<file path="config.mk">
export PLATFORM = ihp-sg13g2
export DESIGN_NAME = mod_inverse_engine_flat
export DESIGN_NICKNAME = d
export VERILOG_FILES = /design/src/rtl/mod_inverse_if.sv /design/src/rtl/mod_inverse_engine.sv /design/src/flat_wrapper.sv
export SDC_FILE = /design/constraint.sdc
export NUM_CORES = 2
export LEC_CHECK = 0
export ABC_AREA = 1
export BUFFER_PORTS_ARGS = -buffer_cell sg13g2_buf_2
export CAP_MARGIN = 20
export CORE_ASPECT_RATIO = 0.5
export CORE_MARGIN = 22
export CORE_UTILIZATION = 45
export CTS_CLUSTER_DIAMETER = 60
export CTS_CLUSTER_SIZE = 8
export DETAILED_ROUTE_END_ITERATION = 7
export HOLD_SLACK_MARGIN = 0.06
export SLEW_MARGIN = 20
export SYNTH_ARGS = -nofsm -noshare
export SYNTH_HDL_FRONTEND = slang
export SYNTH_SLANG_ARGS = --single-unit
</file>
<file path="constraint.sdc">
create_clock -name clk -period 10.1 [get_ports clk]
set_input_delay 0.505 -clock clk [delete_from_list [all_inputs] [get_ports clk]]
set_output_delay 0.505 -clock clk [all_outputs]
set_load 0.005 [all_outputs]
</file>
<file path="src/rtl/mod_inverse_if.sv">
// mod_inverse_if: start/done handshake and operand/result bundle for mod_inverse_engine
// Ports (master drives): start_i, a_i, n_i (abort_i when MODINV_ABORT_EN is defined)
// Ports (slave drives):  ready_o, done_o, inv_o, error_o
interface mod_inverse_if #(parameter int WORD_WIDTH = 32) ();
  logic                  start_i;
  logic [WORD_WIDTH-1:0] a_i;
  logic [WORD_WIDTH-1:0] n_i;
`ifdef MODINV_ABORT_EN
  logic                  abort_i;
`endif
  logic                  ready_o;
  logic                  done_o;
  logic [WORD_WIDTH-1:0] inv_o;
  logic                  error_o;
`ifdef MODINV_ABORT_EN
  modport master (output start_i, a_i, n_i, abort_i, input ready_o, done_o, inv_o, error_o);
  modport slave (input start_i, a_i, n_i, abort_i, output ready_o, done_o, inv_o, error_o);
`else
  modport master (output start_i, a_i, n_i, input ready_o, done_o, inv_o, error_o);
  modport slave (input start_i, a_i, n_i, output ready_o, done_o, inv_o, error_o);
`endif
endinterface

</file>
<file path="src/rtl/mod_inverse_engine.sv">
// mod_inverse_engine: sequential extended-Euclid modular inverse with bit-serial restoring divider
// Ports: clk, rst_n (sync active-low), bus (mod_inverse_if.slave: start_i/a_i/n_i in,
//        ready_o/done_o/inv_o/error_o out). Optional MODINV_ABORT_EN adds bus.abort_i.
module mod_inverse_engine #(
  parameter int WORD_WIDTH = 32
) (
  input logic           clk,
  input logic           rst_n,
  mod_inverse_if.slave  bus
);
  localparam int W  = WORD_WIDTH;
  localparam int CW = $clog2(W);
  typedef enum logic [2:0] {IDLE, INIT, CHECK, DIV, UPDATE, FINAL} state_t;
  state_t                r_state;
  logic [W-1:0]          r_a, r_n, r_r0, r_r1, r_q, r_rem, r_inv;
  logic signed [W+1:0]   r_t0, r_t1;
  logic [CW-1:0]         r_cnt;
  logic                  r_ready, r_done, r_error;
  logic [W:0]            w_shift;
  logic                  w_ge;
  logic [W-1:0]          w_diff, w_inv;
  logic signed [W+1:0]   w_prod, w_t_new;
  logic                  w_abort;
  // Partial remainder never exceeds r1, so the W-bit difference is exact.
  always_comb begin
    w_shift = {r_rem, r_r0[r_cnt]};
    w_ge    = w_shift >= {1'b0, r_r1};
    w_diff  = w_shift[W-1:0] - r_r1;
    w_prod  = $signed({2'b00, r_q}) * r_t1;
    w_t_new = r_t0 - w_prod;
    w_inv   = r_t0[W+1] ? W'(r_t0 + $signed({2'b00, r_n})) : r_t0[W-1:0];
  end
`ifdef MODINV_ABORT_EN
  assign w_abort = bus.abort_i;
`else
  assign w_abort = 1'b0;
`endif
  always_ff @(posedge clk) begin
    if (!rst_n) begin
      r_state <= IDLE;
      r_a     <= '0;
      r_n     <= '0;
      r_r0    <= '0;
      r_r1    <= '0;
      r_q     <= '0;
      r_rem   <= '0;
      r_inv   <= '0;
      r_t0    <= '0;
      r_t1    <= '0;
      r_cnt   <= '0;
      r_ready <= 1'b1;
      r_done  <= 1'b0;
      r_error <= 1'b0;
    end else if (r_state != IDLE && w_abort) begin
      r_state <= IDLE;
      r_ready <= 1'b1;
      r_done  <= 1'b0;
    end else begin
      case (r_state)
        IDLE: if (bus.start_i) begin
          r_a     <= bus.a_i;
          r_n     <= bus.n_i;
          r_ready <= 1'b0;
          r_state <= INIT;
        end
        INIT: if (r_n < W'(2)) begin
          r_error <= 1'b1;
          r_inv   <= '0;
          r_done  <= 1'b1;
          r_state <= FINAL;
        end else begin
          r_r0    <= r_n;
          r_r1    <= r_a;
          r_t0    <= '0;
          r_t1    <= {{(W+1){1'b0}}, 1'b1};
          r_state <= CHECK;
        end
        CHECK: if (r_r1 == '0) begin
          r_error <= r_r0 != W'(1);
          r_inv   <= r_r0 != W'(1) ? '0 : w_inv;
          r_done  <= 1'b1;
          r_state <= FINAL;
        end else begin
          r_rem   <= '0;
          r_q     <= '0;
          r_cnt   <= CW'(W - 1);
          r_state <= DIV;
        end
        DIV: begin
          r_rem   <= w_ge ? w_diff : w_shift[W-1:0];
          r_q     <= {r_q[W-2:0], w_ge};
          r_cnt   <= r_cnt - 1'b1;
          r_state <= r_cnt == '0 ? UPDATE : DIV;
        end
        UPDATE: begin
          r_r0    <= r_r1;
          r_r1    <= r_rem;
          r_t0    <= r_t1;
          r_t1    <= w_t_new;
          r_state <= CHECK;
        end
        FINAL: begin
          r_done  <= 1'b0;
          r_ready <= 1'b1;
          r_state <= IDLE;
        end
        default: r_state <= IDLE;
      endcase
    end
  end
  assign bus.ready_o = r_ready;
  assign bus.done_o  = r_done;
  assign bus.inv_o   = r_inv;
  assign bus.error_o = r_error;
endmodule

</file>
<file path="src/flat_wrapper.sv">
// flat-port wrapper written by rule: the top's interface ports become plain ports
module mod_inverse_engine_flat 
#(
  parameter int WORD_WIDTH = 32
)
  (clk, rst_n, bus_start_i, bus_a_i, bus_n_i, bus_ready_o, bus_done_o, bus_inv_o, bus_error_o);
  mod_inverse_if #(.WORD_WIDTH(WORD_WIDTH)) bus_i ();
  input logic clk;
  input logic rst_n;
  input wire logic [$bits(bus_i.start_i)-1:0] bus_start_i;
  input wire logic [$bits(bus_i.a_i)-1:0] bus_a_i;
  input wire logic [$bits(bus_i.n_i)-1:0] bus_n_i;
  output wire logic [$bits(bus_i.ready_o)-1:0] bus_ready_o;
  output wire logic [$bits(bus_i.done_o)-1:0] bus_done_o;
  output wire logic [$bits(bus_i.inv_o)-1:0] bus_inv_o;
  output wire logic [$bits(bus_i.error_o)-1:0] bus_error_o;
  assign bus_i.start_i = bus_start_i;
  assign bus_i.a_i = bus_a_i;
  assign bus_i.n_i = bus_n_i;
  assign bus_ready_o = bus_i.ready_o;
  assign bus_done_o = bus_i.done_o;
  assign bus_inv_o = bus_i.inv_o;
  assign bus_error_o = bus_i.error_o;
  mod_inverse_engine #(.WORD_WIDTH(WORD_WIDTH)) u_core (.clk(clk), .rst_n(rst_n), .bus(bus_i));
endmodule
</file>
# ---- Yosys cells after proc, flatten, opt, wreduce, memory -nomap -nowiden
# Index checks and enable logic that the tools add are counted.
dict set report op_classes {
  n_reduce_logical 14
  magnitude_cmp 3
  n_mux 33
  add_sub_neg 4
  mul 1
  n_eq_ne 11
}
# operator count
set ops {}
lappend ops {{$pmux 32 s2} 5}
lappend ops {{$mux 32} 8}
lappend ops {{$pmux 34 s2} 2}
lappend ops {{$mux 34} 2}
lappend ops {{$mul 33x34->34} 1}
lappend ops {{$sub 34x34->34} 1}
lappend ops {{$ge 33x32->1} 1}
lappend ops {{$add 32x32->32} 1}
lappend ops {{$logic_not 32->1} 1}
lappend ops {{$lt 32x2->1 const B} 1}
lappend ops {{$ne 32x1->1 const B} 1}
lappend ops {{$sub 32x32->32} 1}
lappend ops {{$pmux 3 s5} 1}
lappend ops {{$mux 3} 4}
lappend ops {{$pmux 5 s2} 1}
lappend ops {{$reduce_and 2->1} 4}
lappend ops {{$reduce_bool 2->1} 4}
lappend ops {{$eq 3x2->1 const B} 2}
lappend ops {{$eq 3x3->1 const B} 2}
lappend ops {{$lt 5x6->1 const B} 1}
lappend ops {{$ne 2x2->1 const B} 3}
lappend ops {{$reduce_and 3->1} 2}
lappend ops {{$bmux 1 s5} 1}
lappend ops {{$logic_not 5->1} 1}
lappend ops {{other kinds (9)} 15}
dict set report word_totals {
  input_bits 67
  wordCells 80
  ff_bits 303
  output_inout_bits 35
}

# ---- Longest topological paths before layout
dict set report depth {
  ltp_word 5
  ltp_mapped 52
  mapped_depth_nobuf 49
}

# ---- Least setup slack after synthesis
# No wires, ideal clock.
dict set report synth_path {
  path_kind {register to register}
  start {reg u_core.r_t1[2]}
  end {reg u_core.r_t1[33]}
  synth_period_minus_slack_ps 3729
  setup_slack_ps 6371
  stages_incl_launch_ff 37
  arrival_ps 3605
  t_required_ps 9976
  path_buffers 3
  path_cell_list {dfrbpq_1 -> buf_16 -> buf_16 -> buf_4 -> nand2_1 -> xor2_1 -> and2_1 -> a21o_1 -> xor2_1 -> xor2_1 -> xor2_1 -> xnor2_1 -> xor2_1 -> xor2_1 -> xor2_1 -> xor2_1 -> xor2_1 -> xor2_1 -> xor2_1 -> xor2_1 -> xnor2_1 -> nor2b_1 -> inv_1 -> nand2_1 -> nor2_1 -> nand3_1 -> nand2_2 -> nand2_2 -> nand2_2 -> nand2_2 -> nand2_2 -> nand2_2 -> nand3_1 -> nand2_2 -> nand3_1 -> nand3_1 -> a21oi_2}
}
dict set report synth_between {
  elab_chain_cells 3
}
# item line
set synth_lines {}
lappend synth_lines {{from (decl)} mod_inverse_engine.sv:16} ;# logic signed [W+1:0] r_t0, r_t1;
lappend synth_lines {{from (signal assigned)} mod_inverse_engine.sv:75} ;# r_t1 <= {{(W+1){1'b0}}, 1'b1};
lappend synth_lines {{from (signal assigned)} mod_inverse_engine.sv:99} ;# r_t1 <= w_t_new;
lappend synth_lines {{$mul 33x34->34} mod_inverse_engine.sv:29} ;# w_prod = $signed({2'b00, r_q}) * r_t1;
lappend synth_lines {{$sub 34x34->34} mod_inverse_engine.sv:30} ;# w_t_new = r_t0 - w_prod;
lappend synth_lines {{$pmux 34 s2} mod_inverse_engine.sv:59} ;# case (r_state)
# Every way passes these cells.
# A chain may end at the register's enable or synchronous reset.

# ---- Final worst setup path
dict set report layout_path {
  start {reg u_core.r_cnt[2]}
  end {reg u_core.r_rem[1]}
}
dict set report layout_between {
  elab_chain_cells 5
  word_cells_on_any_way 6
  cone_classes {add/sub: 1; order compare: 1; mux: 4}
}
# item line
set layout_lines {}
lappend layout_lines {{from (decl)} mod_inverse_engine.sv:17} ;# logic [CW-1:0] r_cnt;
lappend layout_lines {{from (signal assigned)} mod_inverse_engine.sv:86} ;# r_cnt <= CW'(W - 1);
lappend layout_lines {{from (signal assigned)} mod_inverse_engine.sv:92} ;# r_cnt <= r_cnt - 1'b1;
lappend layout_lines {{$bmux 1 s5 (*)} mod_inverse_engine.sv:26} ;# w_shift = {r_rem, r_r0[r_cnt]};
lappend layout_lines {{$mux 1 (implied by the code) (*)} mod_inverse_engine.sv:26}
lappend layout_lines {{$sub 32x32->32 or $ge 33x32->1 (tied branches)} {mod_inverse_engine.sv:28, mod_inverse_engine.sv:27}}
lappend layout_lines {{$mux 32 (*)} mod_inverse_engine.sv:90} ;# r_rem <= w_ge ? w_diff : w_shift[W-1:0];
lappend layout_lines {{$pmux 32 s2 (*)} mod_inverse_engine.sv:59}
lappend layout_lines {{to (signal assigned)} mod_inverse_engine.sv:90}
lappend layout_lines {{to (decl)} mod_inverse_engine.sv:15} ;# logic [W-1:0] r_a, r_n, r_r0, r_r1, r_q, r_rem, r_inv;
# Every way passes the cells marked *; elsewhere a longest branch is shown, timed or not. The select of a mux whose other input is x is not followed.

==> metrics.yaml <==
cts:
  htreeDepth: 3
  hold_buffers: 0
  insertion_delay_ps: 300
  cts_resized: 0
  ctsRootBufferMaster: "buf_16"
  postCtsSetupRepairBufs: 0
  clock_path_buffers: 3
  tritoncts: "done"
  clock-sinks: 303
  cts_buffers: 53
  path_clk_slew_ps: 30
synth:
  synth-seq-cells: 303
  seq_area_frac_synth_pct: 21.0
  syn_area_sq_um: 70600
  avgSynthCellArea_sq_um: 11.7
  synth_cell_types: 37
  syn_inst: 6030
  ys.flop_type: "dfrbpq_1"
  yosys_warnings: 1
routing:
  routed_wl_microns: 161000
  ant_nets: 0
  vias: 37400
  wl_per_cell_microns: 25.0
  firstDrtPassIters: 5
  viasPerCell: 5.83
  initialDrtViolationCount: 1803
  drc_errors: 0
place:
  dp_slack_ps: 5200
  hpwl_microns: 134000
  numPortBuffers: 101
  place.gp.congestion: 0.485
power:
  power_frac_clock_pct: 37.4
  internal-power_mw: 2.79
  ir_worst_vdd_uv: 2710
  p_total_mw: 3.60
  pwr-share-seq_pct: 50.3
  switching_share_pct: 22.2
  p_per_area_nw_per_um2: 48.0
  p_leak_nw: 5260
  pwr-share-comb_pct: 12.3
  switchingPower_uw: 798
sta:
  whs_ps: 286
  finClkSkew_ps: 13.4
  fin_crit_ps: 5010
  period_share_pct: 49.6
  drv_fanout: 0
  slew_violations: 0
  slew_headroom_pct: 83.7
  max_freq_ghz: 0.200
  setup_ws_ps: 5090
  finalSetupViolations: 0
  hold_viol: 0
  tightest_slew_ps: 407
  rsz0062_at_grt: "no"
  fin_tns_setup_ps: 0
run_status:
  status: "finished, final reports clean"
grt:
  track_usage_pct: 10.3
  grt_pass1_vias: 36900
  overflow: 0
  grt_max_degree: 9
  grt_pass1_wl_microns: 246000
  antenna_found_initial: 0
worst_setup_path:
  slowest_stage: "dfrbpq_1"
  regToRegSetupSlack_ps: 5090
  required_ps: 10270
  cp_slowest_stage_delay_ps: 230
  crit_arrival_ps: 5170
  cpMostUsedCell: "nand2_1"
  cp-start-kind: "flop"
  r2r_cells: 49
  worstSetupPathType: "flop to flop"
  path_buf_inv: 8
  worstPathMaxFanout: 8
  path_depth: 49
  crit_family: "simple AND/OR/NAND/NOR gates"
  end_kind: "flop"
finish:
  n_antenna_cell: 0
  layout-drive-gt1-share_pct: 4.56
  n_fill_cell: 9590
  area_delta_synth_final_pct: 6.02
  layout.nets: 6472
  seqCellArea_sq_um: 14800
  multiInputGateArea_sq_um: 49200
floorplanning:
  ios: 102
  taps: 0
  rows: 73
  die_area_sq_um: 196000
  start_util_pct: 45.7
  die_x_microns: 604
  fp.dieH_microns: 324
  core_area_sq_um: 155000
min_path:
  hold_class: "flop to flop"
  hold_depth: 2
flow_run:
  maxCapViolCount: 0
## logic make-up after synthesis
kind of cell	Yosys count	synth area share [%]
simple gates	2506	28.5
mux	2	0.0514
xor+xnor	1171	24.1
flops	303	21.0
other cells	1	0.0103
buf+inv	857	9.32
compound gates	1190	17.0
## placed cells by master, fill, tap and decap left out, types with 2 or more instances in the layout
cell / Yosys / layout
nand2_1: 1301 / 1301
xor2_1: 772 / 772
a21oi_1: 516 / 516
inv_1: 435 / 437
xnor2_1: 399 / 399
nor2_1: 338 / 338
buf_1: 315 / 332
o21ai_1: 308 / 308
dfrbpq_1: 303 / 303
tiehi: 1 / 303
and2_1: 299 / 299
a21o_1: 281 / 281
nand3_1: 183 / 183
nor2b_1: 103 / 103
buf_2: 24 / 101
nand2b_1: 98 / 98
nand2_2: 85 / 85
a22oi_1: 71 / 71
buf_16: 9 / 60
nor4_1: 22 / 22
nand3b_1: 21 / 21
or2_1: 18 / 18
a21oi_2: 10 / 10
nand4_1: 9 / 9
inv_2: 5 / 9
nand2b_2: 9 / 9
nor3_1: 8 / 8
nor2_2: 6 / 6
inv_4: 2 / 5
a221oi_1: 4 / 4
buf_8: 30 / 4
nor2b_2: 2 / 2
nor3_2: 2 / 2
mux2_1: 2 / 2
## power by group through the flow
stage / Clock (mW) / Sequential (mW) / Combinational (mW)
final: 1.35 / 1.81 / 0.442
after global routing: 1.40 / 1.82 / 0.499
after CTS: 1.35 / 1.81 / 0.438
after detailed placement: 0 / 1.82 / 0.436
after global placement: 0 / 1.82 / 0.424
after floorplan: 0 / 1.78 / 0.357
## area by class of cell
type	instances	share of cell area [%]
tie	303	2.94
timing repair buffer	433	4.44
multi-input combinational	4869	65.7
inverter	442	3.24
sequential	303	19.8
clock buffer	64	3.76
clock inverter	9	0.0969
## state kept, by name, summed over array words and instances, names as in the netlist
name,cells
u_core.r_t1,34
u_core.r_r0,32
u_core.r_rem,32
u_core.bus.ready_o,1
u_core.bus.done_o,1
u_core.r_q,32
u_core.r_a,32
u_core.r_t0,34
u_core.r_state,3
u_core.r_n,32
u_core.bus.inv_o,32
u_core.r_cnt,5
u_core.bus.error_o,1
u_core.r_r1,32
## worst reg2reg max path: cells and delay by family (launching register included)
kind	cells	stage delay (ps)
buffers and inverters	8	1220
flip-flops	1	230
AND/OR/NAND/NOR	32	2550
AO/OA/AOI/OAI	9	860
## layer usage
layer	wire [microns]	vias up	GRT usage, %	share of wire (%)
Metal1	-	19700	-	-
Metal2	79100	16800	23.5	49
Metal3	75800	922	18.2	47
Metal5	84	-	0	0.052
Metal4	5720	12	0.0209	3.6
## synth_stat cells (4+ instances only)
library cell | n | area (sq um)
buf_8 | 30 | 708
nor3_1 | 8 | 72.6
nor2_1 | 338 | 2450
inv_1 | 435 | 2370
nand2b_2 | 9 | 131
buf_4 | 37 | 537
a21oi_2 | 10 | 145
nand2_2 | 85 | 925
nor4_1 | 22 | 240
xor2_1 | 772 | 11200
nand2b_1 | 98 | 889
or2_1 | 18 | 163
inv_2 | 5 | 36.3
nand3b_1 | 21 | 267
a221oi_1 | 4 | 58.1
nand2_1 | 1301 | 9440
a22oi_1 | 71 | 770
buf_2 | 24 | 218
o21ai_1 | 308 | 2790
buf_1 | 315 | 2290
xnor2_1 | 399 | 5790
buf_16 | 9 | 408
nor2_2 | 6 | 65.3
a21o_1 | 281 | 3570
nor2b_1 | 103 | 934
nand4_1 | 9 | 98.0
dfrbpq_1 | 303 | 14800
nand3_1 | 183 | 1660
a21oi_1 | 516 | 4680
and2_1 | 299 | 2710
## through the flow
step / cells / cell area [sq um] / util [%]
floorplan: 6332 / 72800 / -
global placement: 6350 / 72000 / 46.6
detailed placement: 6350 / 72000 / 46.6
CTS: 6423 / 74900 / 48.4
global route: 6423 / 74900 / 48.4
finish: 6423 / 74900 / 48.4
## path summary, 6_finish.rpt
check / startpoint / endpoint
max reg2reg: u_core.r_cnt[2] / u_core.r_rem[1]
min: u_core.r_a[13] / u_core.r_a[13]
min reg2reg: u_core.r_a[13] / u_core.r_a[13]
max: u_core.r_cnt[2] / u_core.r_rem[1]
No activity file was read; power rests on OpenSTA's default activity.
